File: src/rtl/digit_classifier_pkg.sv
// Shared definitions for the digit classifier slice.
// Holds the controller state enum, the default parameter values and the
// LED bit positions used by the top level.
// Configuration macro: DIGIT_CLASSIFIER_ACC_SAT_EN (consumed by classifier_mac_lane).
package digit_classifier_pkg;

  typedef enum logic [1:0] {
    IDLE   = 2'd0,
    ACCUM  = 2'd1,
    ARGMAX = 2'd2,
    DONE   = 2'd3
  } state_t;

  localparam int DEF_N_CLASS = 10;
  localparam int DEF_N_PIX   = 64;
  localparam int DEF_PIX_W   = 8;
  localparam int DEF_W_W     = 8;
  localparam int DEF_ACC_W   = 24;

  // led[7] shows busy, led[6:0] carries the zero-extended winning class
  localparam int LED_BUSY_BIT = 7;
  localparam int LED_CLASS_W  = 7;

endpackage

File: src/rtl/digit_classifier_if.sv
// Pixel stream, weight ROM and result handshake bundle of the digit classifier.
// Ports (signals):
//   start, pix_valid, pix_data, w_data, result_ack : driven by the master (host side)
//   pix_ready, w_addr, busy, result_valid,
//   result_class, led                              : driven by the slave (classifier core)
interface digit_classifier_if
  import digit_classifier_pkg::*;
#(
  parameter int N_CLASS = DEF_N_CLASS,
  parameter int N_PIX   = DEF_N_PIX,
  parameter int PIX_W   = DEF_PIX_W,
  parameter int W_W     = DEF_W_W
);
  localparam int CNT_W = $clog2(N_PIX);
  localparam int CLS_W = $clog2(N_CLASS);

  logic                   start;
  logic                   pix_valid;
  logic [PIX_W-1:0]       pix_data;
  logic                   pix_ready;
  logic [CNT_W-1:0]       w_addr;
  logic [N_CLASS*W_W-1:0] w_data;
  logic                   busy;
  logic                   result_valid;
  logic [CLS_W-1:0]       result_class;
  logic                   result_ack;
  logic [7:0]             led;

  modport master (
    output start, pix_valid, pix_data, w_data, result_ack,
    input  pix_ready, w_addr, busy, result_valid, result_class, led
  );

  modport slave (
    input  start, pix_valid, pix_data, w_data, result_ack,
    output pix_ready, w_addr, busy, result_valid, result_class, led
  );

endinterface

File: src/rtl/classifier_mac_lane.sv
// One class score lane: multiplies the unsigned pixel by the signed weight and
// accumulates the product into a signed ACC_W accumulator.
// Ports:
//   clk, rst_n : clock, asynchronous active-low reset
//   clr        : clear accumulator (new image)
//   en         : accumulate this cycle (pixel handshake)
//   pix, w     : pixel value (unsigned), weight (signed)
//   acc        : current accumulator value
// Configuration: DIGIT_CLASSIFIER_ACC_SAT_EN defined -> accumulate clamps to
// the signed ACC_W range; undefined -> accumulate wraps modulo 2^ACC_W.
module classifier_mac_lane #(
  parameter int PIX_W = 8,
  parameter int W_W   = 8,
  parameter int ACC_W = 24
) (
  input  logic                    clk,
  input  logic                    rst_n,
  input  logic                    clr,
  input  logic                    en,
  input  logic [PIX_W-1:0]        pix,
  input  logic signed [W_W-1:0]   w,
  output logic signed [ACC_W-1:0] acc
);
  // One spare bit on the product and the sum keeps every intermediate exact,
  // so overflow of the ACC_W result is decided from the full-precision sum.
  localparam int PROD_W = PIX_W + W_W + 1;
  localparam int SUM_W  = ((ACC_W > PROD_W) ? ACC_W : PROD_W) + 1;

  logic signed [PROD_W-1:0] pix_x;
  logic signed [PROD_W-1:0] w_x;
  logic signed [PROD_W-1:0] prod;
  logic signed [SUM_W-1:0]  sum;
  logic signed [ACC_W-1:0]  acc_d;

  // Next accumulator value: exact product and sum, then either clamp or wrap
  always_comb begin
    pix_x = signed'({{(PROD_W-PIX_W){1'b0}}, pix});
    w_x   = signed'({{(PROD_W-W_W){w[W_W-1]}}, w});
    prod  = pix_x * w_x;
    sum   = SUM_W'(acc) + SUM_W'(prod);
`ifdef DIGIT_CLASSIFIER_ACC_SAT_EN
    // The sum fits when all bits above the ACC_W sign bit copy the sign
    if (sum[SUM_W-1:ACC_W-1] == {(SUM_W-ACC_W+1){sum[SUM_W-1]}}) begin
      acc_d = ACC_W'(sum);
    end else if (sum[SUM_W-1]) begin
      acc_d = {1'b1, {(ACC_W-1){1'b0}}};
    end else begin
      acc_d = {1'b0, {(ACC_W-1){1'b1}}};
    end
`else
    acc_d = ACC_W'(sum);
`endif
  end

  // Accumulator register: cleared on reset and at image start, updated per handshake
  always_ff @(posedge clk or negedge rst_n) begin
    if (!rst_n) begin
      acc <= '0;
    end else if (clr) begin
      acc <= '0;
    end else if (en) begin
      acc <= acc_d;
    end
  end

endmodule

File: src/rtl/digit_classifier_core.sv
// Linear digit classifier: streams N_PIX pixels, accumulates one score per
// class against weights read from an external asynchronous ROM, then scans
// the scores one class per cycle and presents the argmax until acknowledged.
// Ports:
//   clk, rst_n : clock, asynchronous active-low reset
//   bus        : digit_classifier_if.slave (pixel stream, weight ROM, result, led)
// Configuration: DIGIT_CLASSIFIER_ACC_SAT_EN selects saturating accumulation
// inside classifier_mac_lane; default build wraps.
module digit_classifier_core
  import digit_classifier_pkg::*;
#(
  parameter int N_CLASS = DEF_N_CLASS,
  parameter int N_PIX   = DEF_N_PIX,
  parameter int PIX_W   = DEF_PIX_W,
  parameter int W_W     = DEF_W_W,
  parameter int ACC_W   = DEF_ACC_W
) (
  input logic               clk,
  input logic               rst_n,
  digit_classifier_if.slave bus
);
  localparam int CNT_W = $clog2(N_PIX);
  localparam int CLS_W = $clog2(N_CLASS);

  state_t                  state_q;
  state_t                  state_d;
  logic [CNT_W-1:0]        cnt_q;
  logic [CLS_W-1:0]        cls_q;
  logic [CLS_W-1:0]        best_idx_q;
  logic signed [ACC_W-1:0] best_score_q;
  logic signed [ACC_W-1:0] acc [N_CLASS];
  logic signed [ACC_W-1:0] cur_score;
  logic                    clr;
  logic                    hs;
  logic                    last_pix;
  logic                    last_cls;
  logic                    take;

  assign clr       = (state_q == IDLE) && bus.start;
  assign hs        = (state_q == ACCUM) && bus.pix_valid;
  assign last_pix  = (cnt_q == CNT_W'(N_PIX - 1));
  assign last_cls  = (cls_q == CLS_W'(N_CLASS - 1));
  assign cur_score = acc[cls_q];
  // Class 0 always seeds the running best; later classes need a strictly
  // greater score, so ties resolve to the lowest index.
  assign take      = (cls_q == '0) || (cur_score > best_score_q);

  for (genvar k = 0; k < N_CLASS; k++) begin : g_lane
    classifier_mac_lane #(
      .PIX_W(PIX_W),
      .W_W  (W_W),
      .ACC_W(ACC_W)
    ) u_lane (
      .clk  (clk),
      .rst_n(rst_n),
      .clr  (clr),
      .en   (hs),
      .pix  (bus.pix_data),
      .w    (bus.w_data[k*W_W +: W_W]),
      .acc  (acc[k])
    );
  end

  // Controller state register
  always_ff @(posedge clk or negedge rst_n) begin
    if (!rst_n) begin
      state_q <= IDLE;
    end else begin
      state_q <= state_d;
    end
  end

  // Next-state decode and the handshake/status outputs that follow the state
  always_comb begin
    state_d          = state_q;
    bus.pix_ready    = 1'b0;
    bus.busy         = 1'b0;
    bus.result_valid = 1'b0;
    unique case (state_q)
      IDLE: begin
        if (bus.start) state_d = ACCUM;
      end
      ACCUM: begin
        bus.pix_ready = 1'b1;
        bus.busy      = 1'b1;
        if (hs && last_pix) state_d = ARGMAX;
      end
      ARGMAX: begin
        bus.busy = 1'b1;
        if (last_cls) state_d = DONE;
      end
      DONE: begin
        bus.result_valid = 1'b1;
        if (bus.result_ack) state_d = IDLE;
      end
      default: state_d = IDLE;
    endcase
  end

  // Pixel counter and argmax scan registers. The pixel counter returns to 0
  // after the last pixel so w_addr never points past the ROM.
  always_ff @(posedge clk or negedge rst_n) begin
    if (!rst_n) begin
      cnt_q        <= '0;
      cls_q        <= '0;
      best_idx_q   <= '0;
      best_score_q <= '0;
    end else begin
      if (clr) begin
        cnt_q        <= '0;
        cls_q        <= '0;
        best_idx_q   <= '0;
        best_score_q <= '0;
      end
      if (hs) begin
        cnt_q <= last_pix ? '0 : cnt_q + CNT_W'(1);
      end
      if (state_q == ARGMAX) begin
        if (take) begin
          best_score_q <= cur_score;
          best_idx_q   <= cls_q;
        end
        cls_q <= last_cls ? '0 : cls_q + CLS_W'(1);
      end
    end
  end

  assign bus.w_addr       = cnt_q;
  assign bus.result_class = (state_q == DONE) ? best_idx_q : '0;

  // LED panel: busy on the top bit, winning class only while it is valid
  always_comb begin
    bus.led               = '0;
    bus.led[LED_BUSY_BIT] = bus.busy;
    if (state_q == DONE) begin
      bus.led[LED_CLASS_W-1:0] = LED_CLASS_W'(best_idx_q);
    end
  end

endmodule

File: src/flat_wrapper.sv
// flat-port wrapper written by rule: the top's interface ports become plain ports
module digit_classifier_core_flat import digit_classifier_pkg::*;
#(
  parameter int N_CLASS = DEF_N_CLASS,
  parameter int N_PIX   = DEF_N_PIX,
  parameter int PIX_W   = DEF_PIX_W,
  parameter int W_W     = DEF_W_W,
  parameter int ACC_W   = DEF_ACC_W
)
  (clk, rst_n, bus_start, bus_pix_valid, bus_pix_data, bus_w_data, bus_result_ack, bus_pix_ready, bus_w_addr, bus_busy, bus_result_valid, bus_result_class, bus_led);
  digit_classifier_if #(.N_CLASS(N_CLASS), .N_PIX(N_PIX), .PIX_W(PIX_W), .W_W(W_W)) bus_i ();
  input logic clk;
  input logic rst_n;
  input wire logic [$bits(bus_i.start)-1:0] bus_start;
  input wire logic [$bits(bus_i.pix_valid)-1:0] bus_pix_valid;
  input wire logic [$bits(bus_i.pix_data)-1:0] bus_pix_data;
  input wire logic [$bits(bus_i.w_data)-1:0] bus_w_data;
  input wire logic [$bits(bus_i.result_ack)-1:0] bus_result_ack;
  output wire logic [$bits(bus_i.pix_ready)-1:0] bus_pix_ready;
  output wire logic [$bits(bus_i.w_addr)-1:0] bus_w_addr;
  output wire logic [$bits(bus_i.busy)-1:0] bus_busy;
  output wire logic [$bits(bus_i.result_valid)-1:0] bus_result_valid;
  output wire logic [$bits(bus_i.result_class)-1:0] bus_result_class;
  output wire logic [$bits(bus_i.led)-1:0] bus_led;
  assign bus_i.start = bus_start;
  assign bus_i.pix_valid = bus_pix_valid;
  assign bus_i.pix_data = bus_pix_data;
  assign bus_i.w_data = bus_w_data;
  assign bus_i.result_ack = bus_result_ack;
  assign bus_pix_ready = bus_i.pix_ready;
  assign bus_w_addr = bus_i.w_addr;
  assign bus_busy = bus_i.busy;
  assign bus_result_valid = bus_i.result_valid;
  assign bus_result_class = bus_i.result_class;
  assign bus_led = bus_i.led;
  digit_classifier_core #(.N_CLASS(N_CLASS), .N_PIX(N_PIX), .PIX_W(PIX_W), .W_W(W_W), .ACC_W(ACC_W)) u_core (.clk(clk), .rst_n(rst_n), .bus(bus_i));
endmodule
File: config.mk
export PLATFORM = asap7
export DESIGN_NAME = digit_classifier_core_flat
export DESIGN_NICKNAME = d
export VERILOG_FILES = /design/src/rtl/digit_classifier_pkg.sv /design/src/rtl/digit_classifier_if.sv /design/src/rtl/classifier_mac_lane.sv /design/src/rtl/digit_classifier_core.sv /design/src/flat_wrapper.sv
export SDC_FILE = /design/constraint.sdc
export NUM_CORES = 2
export LEC_CHECK = 0
export CAP_MARGIN = 5
export CORE_MARGIN = 1
export CORE_UTILIZATION = 50
export CORNER = BC
export CTS_CLUSTER_SIZE = 16
export DETAILED_ROUTE_END_ITERATION = 12
export DONT_BUFFER_PORTS = 1
export GPL_TIMING_DRIVEN = 0
export PLACE_DENSITY = 0.73
export SLEW_MARGIN = 15
export SYNTH_ARGS = -nofsm -noshare
export SYNTH_HDL_FRONTEND = slang
export SYNTH_SLANG_ARGS = --single-unit
File: constraint.sdc
# times in ps, capacitances in fF
create_clock -name clk -period 1120 [get_ports clk]
set_input_delay 224 -clock clk [delete_from_list [all_inputs] [get_ports clk]]
set_output_delay 224 -clock clk [all_outputs]
set_load 1 [all_outputs]
==> impl_metrics.yaml <==
power_and_ir_drop:
  leakagePower_nw: 462.3
  power_density_nw_per_um2: 11210
  peakVddDrop_mv: 3.569
clocking:
  clock_path_buffers: 3
  clk_pin_slew_ps: 12
  cts_setup_buffers: 0
  cts.htree.levels: 1
  hold_buffers: 0
  cts_tree: "done"
  clkLatencyLatePin_ps: 73
  cts_buffers: 21
  clock-sinks: 280
  cts.repair.resized: 0
  cts_root_buffer: "BUFx8"
sta:
  skew_ps: 8.382
  hold_viol: 0
  setup_viol: 0
  slew_viol_final: 0
  tightest_slew_ps: 276.1
  min_period_ps: 1043
  setup_tns_ps: 0
  finalCritPeriodShare_pct: 93.10
  max_slew_margin_pct: 13.72
  rsz0062_at_grt: "false"
  max_freq_mhz: 959.0
detailed_routing:
  drt_iter0_markers: 1340
  drt_first_pass_iters: 5
  vias: 50450
  viasPerCell: 8.396
  post_drt_wl_per_cell_um: 3.281
  wl_m3_mm: 9.592
  dr_wl_m4_mm: 3.669
  antenna_left: 0
  highest_layer: "M6"
  drcViolationCount: 0
  wl_m2_mm: 5.723
  totalWireLength_mm: 19.72
run_status:
  status: "finished, final reports clean"
synth:
  async_reset_ff_share_pct: 100.0
  synthSimpleGateAreaFrac_pct: 24.17
  synthXorXnorAreaFrac_pct: 16.25
  syn_avg_cell_area_um2: 0.1215
  synth_comb_area_leader: "simple AND/OR/NAND/NOR gates"
  synthAdderAreaFrac_pct: 16.99
  synth_flop_cell: "DFFASRHQNx1"
  yosysWarnings: 1
  syn_inst: 5367
  yosys_register_bits: 280
  synthDistinctLibCells: 48
  synth.cell_area_um2: 652.3
  synth_compound_gate_area_share_pct: 16.76
  seq_area_frac_synth_pct: 16.27
worst_setup_path:
  cp_data_required_time_ps: 1182
  max_stage_delay_ps: 101
  path_max_fanout: 10
  slowest_stage: "FAx1"
  crit_type: "input pin to register"
  start_kind: "input pin"
  crit_arrival_ps: 1105
  endpoint_kind: "register"
worst_hold_path:
  hold_path.class: "register to register"
floorplanning:
  start_util_pct: 50.35
  io_pins: 114
  num_rows: 133
  die_h_um: 38.12
  die_w_um: 38.12
  dieArea_um2: 1453
  core_um2: 1295
finish:
  area_delta_synth_final_pct: 4.623
  nets: 6258
  drive_gt1_share_pct: 36.89
  nFillCells: 6868
  diodes: 0
  final_cells: 6009
placement:
  dpl.cell_count: 5983
  dp_hpwl_mm: 15.11
  port_buffers: 0
  routabilityCongestion: 0.7040
grt:
  grt_usage_pct: 16.02
  grt_pass1_wl_mm: 27.83
  grt_overflow: 0
  grt_max_degree: 164
  grt_pass1_vias: 44370
run:
  timing.max_cap.violations: 0
==> Yosys cell counts (all sizes together), types with 139 or more instances <==
cell       count  share of area (%)
AND2         597                8.0
AND3         156                2.1
AO21         225                3.0
AO32         157                2.8
BUF          342                4.0
DFFASRHQN    280                 16
FA           491                 15
INV          823                5.5
NAND2        457                6.1
OR3          139                1.9
XNOR2        487                 12
XOR2         174                4.3
==> critical path: cells and delay by family <==
family	cells	cell delay (ps)
simple gates	5	147
compound gates	5	114
buf+inv	9	287
fa+ha+maj	7	307
==> per-stage QoR <==
stage	area (um^2)	util (%)	hold WS, ps	power [mW]	setup slack [ps]
floorplan	664.6	-	40.34	6.663	202.2
global placement	674.3	52.05	42.32	7.183	30.08
detailed placement	675.1	52.12	43.01	7.246	27.45
CTS	682.1	52.66	42.94	7.580	98.41
global route	682.4	52.68	45.37	7.861	66.35
finish	682.4	52.68	43.33	7.649	77.28
==> metal layers <==
layer  vias up  global-route usage, %
M1       16570                      -
M2       28750                  34.74
M3        4641                  32.86
M4         470                  7.496
M5          26                  3.295
M6           0                      0
M7           -                      0
==> area by class of cell <==
| type | count | area, um^2 | share of cell area [%] |
|---|---|---|---|
| multi-input cells | 3920 | 483.8 | 70.89 |
| plain buffers | 342 | 26.16 | 3.833 |
| flip-flops and latches | 280 | 106.1 | 15.55 |
| inverters | 823 | 36.09 | 5.288 |
| repair buffers | 3 | 1.196 | 0.1752 |
| tie cells | 283 | 12.38 | 1.814 |
| well taps | 333 | 9.710 | 1.423 |
| clock buffers | 25 | 6.955 | 1.019 |
==> cell usage in the layout, fill, tap and decap left out, types with 21 or more instances in the layout <==
master	Yosys	layout
NOR3x1	21	21
AND2x2	597	597
OAI21x1	90	90
XNOR2x2	487	487
BUFx2	314	315
AOI22x1	24	24
XOR2x2	174	174
AO221x1	28	28
AO32x1	157	157
OA211x2	133	133
OR3x1	139	139
OA21x2	114	114
OAI22x1	81	81
DFFASRHQNx1	280	280
AOI21x1	37	37
NOR2x1	136	136
AND4x1	68	68
TIEHIx1	1	280
NAND3x1	27	27
INVx1	818	818
MAJx2	81	81
FAx1	491	491
AND3x1	156	156
OR2x2	102	102
NAND2x1	457	457
AO21x1	224	224
==> registers in the layout, indices dropped and copies added (netlist names) <==
| name | flops |
|---|---|
| u_core.cls_q | 4 |
| u_core.g_lane.u_lane.acc | 240 |
| u_core.state_q | 2 |
| u_core.bus.w_addr | 6 |
| u_core.best_idx_q | 4 |
| u_core.best_score_q | 24 |
==> cell families (layout without fill, tap and decap cells) <==
kind of cell	Yosys count	after routing
adders and majority gates	572	572
and+or+nand+nor	1738	1738
AOI/OAI and AO/OA	949	949
other	2	283
xor gates and xnor gates	661	661
buffers and inverters	1165	1193
DFF	280	280
==> worst paths after layout <==
path                                                 startpoint                              end  slack (ps)  cells past startpoint
worst max-delay path                            bus_pix_data[0]  u_core.g_lane[6].u_lane.acc[23]          77                     26
worst min-delay path            u_core.g_lane[5].u_lane.acc[23]  u_core.g_lane[5].u_lane.acc[23]          43                      1
worst max register to register   u_core.g_lane[6].u_lane.acc[5]  u_core.g_lane[6].u_lane.acc[23]         461                     20
worst min register to register  u_core.g_lane[5].u_lane.acc[23]  u_core.g_lane[5].u_lane.acc[23]          43                      1
max in group asynchronous                                 rst_n   u_core.g_lane[1].u_lane.acc[5]         831                      2
min in group asynchronous                                 rst_n   u_core.g_lane[7].u_lane.acc[9]         152                      1
==> report_power, final <==
| part | switching, mW | total [mW] | internal, mW |
|---|---|---|---|
| combinational | 3.20 | 6.54 | 3.34 |
| clock | 0.150 | 0.324 | 0.174 |
| sequential | 0.199 | 0.785 | 0.585 |
Power figures use the tool's default switching activity.
